<file path="src/rtl/fifo_wr_arbiter.sv">
`timescale 1ns/1ps
// fifo_wr_arbiter: round-robin burst arbiter feeding requesters into a FIFO write port
module fifo_wr_arbiter #(
    parameter int DSIZE    = 8,
    parameter int NREQ     = 4,
    parameter int MAXBURST = 4,
    localparam int GW      = $clog2(NREQ)
) (
    input  logic                  wclk,
    input  logic                  wrst,
    input  logic [NREQ-1:0]       req_valid,
    input  logic [NREQ*DSIZE-1:0] req_data,
    output logic [NREQ-1:0]       req_ready,
    input  logic                  wfull,
    output logic                  winc,
    output logic [DSIZE-1:0]      wdata,
    output logic                  active,
    output logic [GW-1:0]         gnt_id,
    output logic [15:0]           wr_count
);
    typedef enum logic {IDLE, BURST} state_t;
    state_t state;
    logic [GW-1:0] rr_ptr, sel, next_ptr;
    logic [4:0] beat_cnt;
    logic [2*NREQ-1:0] rv2;
    logic found, xfer, gnt_valid;
    logic [DSIZE-1:0] gnt_data;
    always_comb begin
        rv2 = {req_valid, req_valid} >> rr_ptr;
        found = 1'b0;
        sel = rr_ptr;
        for (int i = NREQ - 1; i >= 0; i--) begin
            if (rv2[i]) begin
                found = 1'b1;
                sel = GW'((int'(rr_ptr) + i) % NREQ);
            end
        end
    end
    always_comb begin
        gnt_data = '0;
        for (int i = 0; i < NREQ; i++)
            if (GW'(i) == gnt_id) gnt_data = req_data[i*DSIZE +: DSIZE];
    end
    assign gnt_valid = req_valid[gnt_id];
    // reset forces the strobes low even if the registered state is still BURST
    assign xfer      = state == BURST && gnt_valid && !wfull && !wrst;
    assign winc      = xfer;
    assign wdata     = xfer ? gnt_data : '0;
    assign req_ready = xfer ? NREQ'(1) << gnt_id : '0;
    assign active    = state == BURST && !wrst;
    assign next_ptr  = gnt_id == GW'(NREQ - 1) ? '0 : gnt_id + 1'b1;
    always_ff @(posedge wclk) begin
        if (wrst) begin
            state    <= IDLE;
            rr_ptr   <= '0;
            gnt_id   <= '0;
            beat_cnt <= '0;
            wr_count <= '0;
        end else begin
            if (xfer && wr_count != 16'hFFFF) wr_count <= wr_count + 1'b1;
            if (state == IDLE) begin
                if (found) begin
                    gnt_id   <= sel;
                    beat_cnt <= '0;
                    state    <= BURST;
                end
            end else if (!gnt_valid) begin
                state  <= IDLE;
                rr_ptr <= next_ptr;
            end else if (xfer) begin
                beat_cnt <= beat_cnt + 1'b1;
                if (beat_cnt == 5'(MAXBURST - 1)) begin
                    state  <= IDLE;
                    rr_ptr <= next_ptr;
                end
            end
        end
    end
endmodule

</file>
<file path="config.mk">
export PLATFORM = asap7
export DESIGN_NAME = fifo_wr_arbiter
export DESIGN_NICKNAME = d
export VERILOG_FILES = /design/src/rtl/fifo_wr_arbiter.sv
export SDC_FILE = /design/constraint.sdc
export NUM_CORES = 1
export LEC_CHECK = 0
export BUFFER_PORTS_ARGS = -buffer_cell BUFx4_ASAP7_75t_R
export CAP_MARGIN = 20
export CORE_MARGIN = 1
export CORE_UTILIZATION = 52
export CORNER = WC
export DETAILED_ROUTE_END_ITERATION = 10
export HOLD_SLACK_MARGIN = 5.0
export PLACE_DENSITY = 0.92
export SLEW_MARGIN = 20
export SYNTH_ARGS = -nofsm -noshare
export SYNTH_HDL_FRONTEND = slang
export SYNTH_SLANG_ARGS = --single-unit
export TNS_END_PERCENT = 10
</file>
<file path="constraint.sdc">
# times in ps, capacitances in fF
create_clock -name wclk -period 650 [get_ports wclk]
set_input_delay 65 -clock wclk [delete_from_list [all_inputs] [get_ports wclk]]
set_output_delay 65 -clock wclk [all_outputs]
set_load 1 [all_outputs]
</file>
Yosys cells after proc, flatten, opt, wreduce, memory -nomap -nowiden

Cells that the tools add are included.

Flip-flop bits (word level): 26
Input port bits: 39
Output and inout bits: 32
Logic and storage cells: 66

Add/subtract/negate cells: 6
Order comparisons: 1
Equality and inequality tests: 10
Shift operators: 2
Mux-type cells: 29
Bitwise operators: 1
Reductions and logical operators: 12

Operator list:

| cell                                                       | count |
|---|---|
| 2-to-1 mux 8 bit                                           | 5 |
| 2-to-1 mux 5 bit                                           | 4 |
| adder 16 x 1 -> 16 bit, second input constant              | 1 |
| 2-to-1 mux 2 bit                                           | 8 |
| inequality test 16 bit, second input constant              | 1 |
| 2-to-1 mux 1 bit                                           | 10 |
| right shift 8 x 2 -> 4 bit                                 | 1 |
| inequality test 2 x 1 -> 1 bit, second input constant      | 3 |
| AND reduction 3 bit                                        | 2 |
| adder 5 x 1 -> 5 bit, second input constant                | 1 |
| equality test 5 x 2 -> 1 bit, second input constant        | 1 |
| logical AND 1 bit                                          | 5 |
| adder 2 x 1 -> 2 bit, second input constant                | 2 |
| adder 2 bit, second input constant                         | 2 |
| equality test 2 bit, first input constant                  | 2 |
| 2-to-1 mux 4 bit                                           | 1 |
| left shift 1 x 2 -> 4 bit, first input constant            | 1 |
| less-than comparator 2 x 3 -> 1 bit, second input constant | 1 |
| binary-select mux 1 bit (select 2 bit)                     | 1 |
| equality test 1 x 2 -> 1 bit, first input constant         | 1 |
| equality test 2 bit, second input constant                 | 1 |
| zero test 1 bit                                            | 2 |
| zero test 2 bit                                            | 1 |
| inequality test 2 bit, second input constant               | 1 |
| 3 further kinds                                            | 3 |

Logic depth before layout (Yosys ltp)

Gate-level depths: netlist (run 1).

Depth in word-level cells: 8
Mapped depth: 8
Depth with buffers taken out: 6

Worst setup path after synthesis (run 1)

Ideal clock, no wire load.

Path type: register -> output
From: reg gnt_id[0]
To: out wdata[0]
Arrival time: 370.5 ps
Required time: 585.0 ps
Setup slack: 214.5 ps
Cell stages (with the launch flop): 8
Buffers on the path: 2
Cells stage by stage: DFFHQNx1 AND2x2 AO211x2 NAND3x2 INVx3 BUFx2 OA211x2 BUFx2

Cells in the longest elaborated chain, start to end: 6
Elaborated cells between the ends (all ways): 14
Those cells by class: 3 x eq/ne; 7 x mux; 4 x reduce/logical

Ends and longest elaborated chain:

| item                                                                             | RTL line | RTL |
|---|---|---|
| start: declaration                                                               | 18       | `output logic [GW-1:0] gnt_id,` |
| start signal: assignment                                                         | 63       | `gnt_id <= sel;` |
| zero test 2 bit / binary-select mux 1 bit (select 2 bit) (equally long branches) | 42, 44   |  |
| 2-to-1 mux 8 bit / 2-to-1 mux 1 bit (equally long branches)                      | 42, 44   |  |
| 2-to-1 mux 8 bit / logical AND 1 bit (equally long branches) (3 in series)       | 42, 46   |  |
| 2-to-1 mux 8 bit (*)                                                             | 48       | `assign wdata = xfer ? gnt_data : '0;` |
| end: declaration                                                                 | 16       | `output logic [DSIZE-1:0] wdata,` |

Mark *: on every way between the ends. The rest lies on a longest branch, timed or not. The select of a mux whose other input is x is not followed.

Worst setup path in the final report (run 1)

From: reg gnt_id[1]
To: out wdata[7]

The elaborated chain is that of the path after synthesis.

==> out/metrics.yaml, run 1 <==
routing:
  route.m3.wl_um: 304
  ant_nets: 0
  vias: 2415
  drc: 0
  wl_m2_um: 204
  drtIter0Drc: 42
  viasPerCell: 6.82
  drt_pass1_iterations: 4
  routedWlPerCell_um: 1.76
  wl_m4_um: 57
  maxUsedRoutingLayer: "M5"
  wl_um: 624
clock_tree:
  cts_setup_buffers: 0
  clockRootBuffer: "BUFx2"
  htreeDepth: 1
  clkLatencyLatePin_ps: 76
  cts.clk_slew.worst_paths_ps: 70
  cts.path.max_buffers: 2
  cts.sinks: 26
  numCtsBuffers: 3
  cts_tree: "done"
  cts_resized: 0
  cts_hold_buf: 0
global_routing:
  grt_first_pass_wirelength_um: 1010
  grt_pass1_vias: 2279
  grt_usage_pct: 8.62
  overflow: 0
  grt_max_degree: 26
timing:
  layout_setup_ws_ps: 31.5
  tightest_slew_ps: 189
  hold_viol: 0
  fin_skew_ps: 8.52
  setup_viol: 0
  drv_slew: 0
  min_period_ps: 618
  rsz0062_at_grt: "no"
  finalHoldWorstSlack_ps: 14.9
  period_share_pct: 95.1
  max_slew_margin_pct: 41.1
  tns_ps: 0
  fmax_ghz: 1.62
power:
  p_leak_nw: 515
  ir_worst_vdd_uv: 771
  power.density_nw_per_um2: 2330
setup_path:
  path_max_fanout: 25
  ff2ff_setup_slack_ps: 159
  arrival_ps: 553
  cp-end-kind: "primary output"
  crit_chain: "INVx1 > AO211x2 > NAND3x2 > INVx3 > OA211x2 > BUFx4"
  cp_top_family: "buffers and inverters"
  reg2regPathDepth: 6
  worst-path-stages: 6
  worstSetupPathType: "reg -> out"
  max_stage_delay_ps: 94
  startpoint_type: "register"
  crit_required_ps: 585
  crit_slowest_cell: "DFFHQNx1"
  cp_num_buf_inv: 3
die:
  ios: 71
  fp.dieH_um: 9.49
  initial_core_util_pct: 53.6
  rows: 27
  die_area_um2: 90.0
  die_w_um: 9.49
  core_um2: 54.3
final_layout:
  final_cell_mix: "70 x BUFx4, 30 x INVx1, 26 x DFFHQNx1"
  final_common_cell: "BUFx4"
  final_cells: 354
  nets: 340
  antenna_cells: 0
  fillers: 263
  synthToLayoutAreaGrowth_pct: 24.0
  drive_gt1_share_pct: 52.3
synthesis:
  synth_cells: 252
  synth.distinct_cells: 38
  synth-main-ff-cell: "DFFHQNx1"
  yosys_register_bits: 26
  synth_nets: 291
  avgSynthCellArea_um2: 0.116
  netlist_area_um2: 29.1
  synthArstFlopShare_pct: 0
  seq_area_frac_synth_pct: 26.0
  ys.warnings.count: 1
place:
  portBuffers: 70
  place_hpwl_um: 502
  pre_cts_ws_ps: 133
  gp_congestion: 0.556
  place_inst: 350
status:
  status: "finished clean"
job:
  drv_cap: 0
worst_hold_path:
  hp-class: "in -> reg"
  hold_depth: 2
-- cells by family after synthesis --
logic type                synth area share [%]
AOI/OAI and AO/OA                         30.5
xor gates and xnor gates                 0.550
buffers and inverters                     13.0
DFF                                       26.0
and+or+nand+nor                           29.9
-- power breakdown --
group	total, W	internal [W]	switching, W	leakage [nW]
clock network	0.0000171	0.00000592	0.0000112	4.71
registers	0.0000400	0.0000386	0.00000135	66.6
logic	0.0000271	0.0000155	0.0000111	444
total	0.0000842	0.0000601	0.0000236	515
-- metrics by stage --
step	cell area, µm²	utilization (%)	power [W]
2_1_floorplan	29.1	-	0.0000617
3_3_place_gp	35.8	65.9	0.0000682
3_5_place_dp	35.8	65.9	0.0000686
4_1_cts	36.1	66.5	0.0000846
5_1_grt	36.1	66.5	0.0000867
6_report	36.1	66.5	0.0000842
-- worst paths after layout --
check / startpoint / endpoint
setup reg to reg: gnt_id[1] / wr_count[15]
hold reg to reg: wr_count[15] / wr_count[14]
setup / recovery: gnt_id[1] / wdata[7]
hold / removal: wrst / beat_cnt[0]
-- final cells by class --
cell class	count	area (µm²)	area share (%)
Multi-Input combinational cell	164	17.8	49.2
Sequential cell	26	7.58	21.0
Timing Repair Buffer	73	7.36	20.4
Tap cell	54	1.57	4.36
Inverter	33	1.50	4.16
Clock buffer	4	0.335	0.928
-- state kept, by name (all words and copies together) (netlist names) --
name      count
beat_cnt      5
gnt_id        2
rr_ptr        2
state         1
wr_count     16
-- Yosys cell counts, types with 4 or more instances --
master,count,area [µm²]
BUFx3,4,0.350
AND3x1,9,0.787
DFFHQNx1,26,7.58
OA21x2,8,0.816
AOI211x1,4,0.700
NAND2x1,9,0.787
NOR2x1,8,0.700
OA31x2,4,0.875
AO21x1,24,2.10
OR3x1,9,0.787
INVx1,30,1.31
OA211x2,15,1.75
BUFx2,23,1.68
AND2x2,22,1.92
OR2x2,12,1.05
AND5x1,4,0.467
OR4x1,5,0.510
-- layer usage --
layer / global-route usage, % / vias to the layer above
M7: 0 / -
M6: 0 / 0
M5: 4.85 / 0
M4: 2.43 / 61
M3: 16.8 / 170
M2: 18.1 / 1222
M1: - / 962
(Power assumes the default switching activity.)
==> run 2: changes to the inputs <==
--- a/config.mk
+++ b/config.mk
@@ -12,7 +12,8 @@
 export CORNER = WC
 export DETAILED_ROUTE_END_ITERATION = 10
 export HOLD_SLACK_MARGIN = 5.0
-export PLACE_DENSITY = 0.92
+export PLACE_DENSITY = 0.81
+export REMOVE_ABC_BUFFERS = 1
 export SLEW_MARGIN = 20
 export SYNTH_ARGS = -nofsm -noshare
 export SYNTH_HDL_FRONTEND = slang
==> run 2 against run 1 <==
Net effect: first-iteration DRC count fell by 62%; critical path depth did not move; wire length fell by 1.6%; core utilization fell by 0.080 points; maximum frequency fell by 0.59%; sequential share of layout area barely moved; total power fell by 1.4%.
==> out/metrics.yaml, run 2 (same netlist as run 1, synthesis figures left out) <==
status:
  status: "finished clean"  # unchanged
place:
  gp_congestion: 0.535  # was 0.556
  place_hpwl_um: 491  # was 502 µm
  portBuffers: 70  # unchanged
final_layout:
  reg_top3: "wr_count (16), beat_cnt (5)"  # unchanged
  drive_gt1_share_pct: 52.3  # unchanged
  antenna_cells: 0  # unchanged
  synthToLayoutAreaGrowth_pct: 23.8  # was 24.0%
  final_cell_mix: "70 x BUFx4, 30 x INVx1, 26 x DFFHQNx1"  # unchanged
  regMostFlops: "wr_count"  # unchanged
  nets: 340  # unchanged
  final_common_cell: "BUFx4"  # unchanged
  largest_register_ffs: 16  # unchanged
global_routing:
  grt_first_pass_wirelength_um: 987  # was 1010 µm
  grt_usage_pct: 8.56  # was 8.62%
  grt_max_degree: 26  # unchanged
  overflow: 0  # unchanged
  grt_pass1_vias: 2289  # was 2279
setup_path:
  cp-end-kind: "primary output"  # unchanged
  worstSetupPathType: "reg -> out"  # unchanged
  reg2regPathDepth: 6  # unchanged
  arrival_ps: 557  # was 553 ps
  max_stage_delay_ps: 93  # was 94 ps
  crit_chain: "INVx1 > AO211x2 > NAND3x2 > INVx3 > OA211x2 > BUFx4"  # unchanged
  path_max_fanout: 25  # unchanged
  startpoint_type: "register"  # unchanged
  crit_required_ps: 585  # about the same
  crit_slowest_cell: "DFFHQNx1"  # unchanged
clock_tree:
  numCtsBuffers: 3  # unchanged
  cts_tree: "done"  # unchanged
  clockRootBuffer: "BUFx2"  # unchanged
  cts_resized: 0  # unchanged
  cts.clk_slew.worst_paths_ps: 67  # was 70 ps
  clkLatencyLatePin_ps: 78  # was 76 ps
  cts_setup_buffers: 0  # unchanged
  htreeDepth: 1  # unchanged
  cts.path.max_buffers: 2  # unchanged
  cts.sinks: 26  # unchanged
  cts_hold_buf: 0  # unchanged
power:
  power.density_nw_per_um2: 2300  # was 2330 nW/µm²
  ir_worst_vdd_uv: 765  # was 771 µV
  p_leak_nw: 514  # was 515 nW
timing:
  fin_skew_ps: 10.2  # was 8.52 ps
  fmax_ghz: 1.61  # was 1.62 GHz
  hold_viol: 0  # unchanged
  drv_slew: 0  # unchanged
  min_period_ps: 622  # was 618 ps
  tightest_slew_ps: 197  # was 189 ps
  finalHoldWorstSlack_ps: 15.2  # was 14.9 ps
  rsz0062_at_grt: "no"  # unchanged
  tns_ps: 0  # unchanged
  setup_viol: 0  # unchanged
  max_slew_margin_pct: 38.5  # was 41.1%
  period_share_pct: 95.7  # was 95.1%
routing:
  route.m3.wl_um: 302  # was 304 µm
  drt_pass1_iterations: 3  # was 4
  wl_m4_um: 47  # was 57 µm
  drtIter0Drc: 16  # was 42
  ant_nets: 0  # unchanged
  vias: 2370  # was 2415
  wl_m2_um: 209  # was 204 µm
  wl_um: 614  # was 624 µm
  routedWlPerCell_um: 1.73  # was 1.76 µm
  viasPerCell: 6.69  # was 6.82
  maxUsedRoutingLayer: "M5"  # unchanged
  drc: 0  # unchanged
worst_hold_path:
  hp-class: "in -> reg"  # unchanged
  hold_depth: 2  # unchanged
die:
  rows: 27  # unchanged
  die_w_um: 9.49  # unchanged
  initial_core_util_pct: 53.6  # unchanged
  ios: 71  # unchanged
  fp.dieH_um: 9.49  # unchanged
  die_area_um2: 90.0  # unchanged
  core_um2: 54.3  # unchanged
job:
  drv_cap: 0  # unchanged
## run 2: cell count changes in the layout (fill, tap and decap cells not counted)
cell	delta
BUFx4f	-1
INVx3	+1
## run 2: power breakdown
part | total (W) | switching (W) | leakage (nW) | internal, W
Clock | 0.0000159 | 0.0000115 | 3.89 | 0.00000432
Combinational | 0.0000271 | 0.0000111 | 444 | 0.0000156
Sequential | 0.0000401 | 0.00000139 | 66.6 | 0.0000386
Total | 0.0000831 | 0.0000240 | 514 | 0.0000585
## run 2: through the flow
stage | instance area [µm²] | util (%) | setup WS (ps) | power [W] | std cells
final | 36.1 | 66.4 | 27.9 | 0.0000831 | 354
after detailed placement | 35.8 | 65.9 | 129 | 0.0000687 | 350
after global routing | 36.1 | 66.4 | 1.74 | 0.0000858 | 354
after CTS | 36.1 | 66.4 | 30.4 | 0.0000836 | 354
after floorplan | 26.9 | - | 47.6 | 0.0000589 | 223
after global placement | 35.8 | 65.9 | 137 | 0.0000684 | 350
## run 2: path summary, 6_finish.rpt
path                   to         start  slack (ps)
max              wdata[2]     gnt_id[1]          28
min           beat_cnt[0]          wrst          15
max reg2reg  wr_count[15]     gnt_id[1]         156
min reg2reg  wr_count[10]  wr_count[10]          87
## run 2: metal layers
layer  global-route usage [%]  up-vias
M1                          -      962
M2                       17.3     1215
M3                       16.9      135
M5                       4.70        0
M6                          0        0
M7                          0        -
M4                       2.89       58
## run 2: worst max-delay path, delay by kind of cell (launching register included)
family	cells	cell delay, ps
compound gates	2	144
buf+inv	3	169
flops	1	93
simple gates	1	68
## run 2: layout make-up
cell class	count	area [µm²]
well taps	54	1.57
inverters	33	1.50
repair buffers	73	7.36
flip-flops and latches	26	7.58
fillers	300	18.2
clock inverters	1	0.0729
multi-input cells	164	17.8
clock buffers	3	0.219
==> run 3: changes to the inputs <==
--- a/config.mk
+++ b/config.mk
@@ -7,13 +7,14 @@
 export LEC_CHECK = 0
 export BUFFER_PORTS_ARGS = -buffer_cell BUFx4_ASAP7_75t_R
 export CAP_MARGIN = 20
-export CORE_MARGIN = 1
+export CORE_ASPECT_RATIO = 1.25
 export CORE_UTILIZATION = 52
 export CORNER = WC
 export DETAILED_ROUTE_END_ITERATION = 10
 export HOLD_SLACK_MARGIN = 5.0
 export PLACE_DENSITY = 0.81
 export REMOVE_ABC_BUFFERS = 1
+export SKIP_CTS_REPAIR_TIMING = 1
 export SLEW_MARGIN = 20
 export SYNTH_ARGS = -nofsm -noshare
 export SYNTH_HDL_FRONTEND = slang
==> run 3 against run 2 <==
Net effect: critical endpoint is now wdata[6]; clock skew is 1.8 ps lower; hold slack better by 2.1 ps; core utilization is 1.1 points higher; via count is 3.5% lower; die area is 0.21% higher; maximum frequency is 0.19% lower; sequential share of layout area is 0.13 points lower; count of clock-buffer cells in the layout is 1 higher; sequential power hardly changed; final area is 0.61% higher; first-iteration DRC count is 75% higher; register-to-register slack worse by 7 ps.
==> out/metrics.yaml, run 3 (same netlist as run 1, synthesis figures left out) <==
clock_tree:
  cts.path.max_buffers: 2  # unchanged
  numCtsBuffers: 3  # unchanged
  cts_tree: "done"  # unchanged
  htreeDepth: 1  # unchanged
  cts.clk_slew.worst_paths_ps: 67  # about the same
  clockRootBuffer: "BUFx2"  # unchanged
  cts.sinks: 26  # unchanged
  clkLatencyLatePin_ps: 76  # was 78 ps
final_layout:
  regMostFlops: "wr_count"  # unchanged
  drive_gt1_share_pct: 52.3  # unchanged
  antenna_cells: 0  # unchanged
  synthToLayoutAreaGrowth_pct: 24.6  # was 23.8%
  finalInstanceArea_um2: 36.3  # was 36.1 µm²
  final_cells: 360  # was 354
  fillers: 295  # was 300
  largest_register_ffs: 16  # unchanged
  reg_top3: "wr_count (16), beat_cnt (5)"  # unchanged
  final_cell_mix: "70 x BUFx4, 30 x INVx1, 26 x DFFHQNx1"  # unchanged
  final_common_cell: "BUFx4"  # unchanged
  nets: 340  # unchanged
setup_path:
  worstSetupPathType: "reg -> out"  # unchanged
  crit_chain: "INVx1 > AO211x2 > NAND3x2 > INVx3 > OA211x2 > BUFx4"  # unchanged
  cp_top_family: "buffers and inverters"  # unchanged
  path_max_fanout: 25  # unchanged
  max_stage_delay_ps: 93  # about the same
  crit_required_ps: 585  # about the same
  startpoint_type: "register"  # unchanged
  cp-end-kind: "primary output"  # unchanged
  crit_slowest_cell: "DFFHQNx1"  # unchanged
  cp_num_buf_inv: 3  # unchanged
  arrival_ps: 558  # was 557 ps
global_routing:
  grt_first_pass_wirelength_um: 1000  # was 987 µm
  grt_pass1_vias: 2295  # was 2289
  grt_max_degree: 26  # unchanged
  grt_usage_pct: 8.33  # was 8.56%
  overflow: 0  # unchanged
timing:
  fin_skew_ps: 8.44  # was 10.2 ps
  tightest_slew_ps: 180  # was 197 ps
  setup_viol: 0  # unchanged
  drv_slew: 0  # unchanged
  fmax_ghz: 1.60  # was 1.61 GHz
  rsz0062_at_grt: "no"  # unchanged
  period_share_pct: 95.9  # was 95.7%
  max_slew_margin_pct: 43.7  # was 38.5%
  min_period_ps: 623  # was 622 ps
  tns_ps: 0  # unchanged
  hold_viol: 0  # unchanged
power:
  clockPowerShare_pct: 20.1  # was 19.1%
  ir_worst_vdd_uv: 734  # was 765 µV
  internal_power_w: 0.0000601  # was 0.0000585 W
  seq_power_share_pct: 47.8  # was 48.3%
  power.density_nw_per_um2: 2310  # was 2300 nW/µm²
  comb_power_share_pct: 32.1  # was 32.6%
  switching_share_pct: 27.8  # was 28.9%
  switchingPower_w: 0.0000233  # was 0.0000240 W
  p_leak_nw: 515  # was 514 nW
place:
  place_inst: 356  # was 350
  gp_congestion: 0.548  # was 0.535
  place_hpwl_um: 488  # was 491 µm
  portBuffers: 70  # unchanged
  post_dp_cell_area_um2: 36.0  # was 35.8 µm²
routing:
  vias: 2288  # was 2370
  viasPerCell: 6.36  # was 6.69
  drt_pass1_iterations: 3  # unchanged
  drtIter0Drc: 28  # was 16
  ant_nets: 0  # unchanged
  routedWlPerCell_um: 1.67  # was 1.73 µm
  wl_um: 601  # was 614 µm
  drc: 0  # unchanged
die:
  die_w_um: 8.70  # was 9.49 µm
  initial_core_util_pct: 54.2  # was 53.6%
  fp.dieH_um: 10.4  # was 9.49 µm
  rows: 30  # was 27
  ios: 71  # unchanged
  die_area_um2: 90.2  # was 90.0 µm²
  core_um2: 53.8  # was 54.3 µm²
worst_hold_path:
  hp-class: "in -> reg"  # unchanged
job:
  drv_cap: 0  # unchanged
status:
  status: "finished clean"  # unchanged
[run 3: changes by cell type in the layout (fill, tap and decap cells not counted), sizes merged]
cell	delta
BUF	+1
INV	-1
[run 3: final cells by class]
class                           count  area (µm²)  area share (%)
Sequential cell                    26        7.58            20.9
Multi-Input combinational cell    164        17.8            49.0
Inverter                           33        1.50            4.14
Clock buffer                        4       0.335           0.924
Timing Repair Buffer               73        7.36            20.3
Tap cell                           60        1.75            4.82
[run 3: path summary, 6_finish.rpt]
path                                    from           end  slack [ps]  cells after the start
worst max-delay path               gnt_id[1]      wdata[6]          27                      6
worst min-delay path                    wrst   beat_cnt[0]          17                      2
worst max register to register     gnt_id[1]  wr_count[15]         149                      6
worst min register to register  wr_count[10]  wr_count[10]          87                      1
[run 3: power groups by stage]
| stage | clock network (W) | logic (W) | registers, W |
|---|---|---|---|
| 6_report | 0.0000169 | 0.0000269 | 0.0000401 |
| 4_1_cts | 0.0000172 | 0.0000271 | 0.0000401 |
| 3_3_place_gp | 0 | 0.0000268 | 0.0000416 |
| 5_1_grt | 0.0000179 | 0.0000282 | 0.0000402 |
| 2_1_floorplan | 0 | 0.0000165 | 0.0000424 |
| 3_5_place_dp | 0 | 0.0000270 | 0.0000416 |
[run 3: layer usage]
metal / routed length (µm) / vias up / GRT usage (%)
M7: 0 / - / 0
M6: 0 / 0 / 0
M5: 27 / 0 / 3.59
M4: 83 / 32 / 4.67
M3: 286 / 139 / 16.6
M2: 203 / 1155 / 15.9
M1: - / 962 / -
[run 3: metrics by stage]
stage | util, % | hold slack [ps] | total power [W] | setup slack, ps
6_report | 67.5 | 17.3 | 0.0000839 | 26.7
5_1_grt | 67.5 | 15.3 | 0.0000863 | 5.05
4_1_cts | 67.5 | 15.4 | 0.0000844 | 29.1
3_5_place_dp | 66.9 | 88.2 | 0.0000687 | 127
3_3_place_gp | 66.9 | 86.4 | 0.0000685 | 131
2_1_floorplan | - | 56.3 | 0.0000589 | 47.6
[run 3: worst register-to-register path, stage delays in order (launching register included)]
cell,delay [ps]
DFFHQNx1,93
INVx1,72
AO211x2,78
NAND3x2,49
INVx3,68
AND5x1,84
OA21x2,38
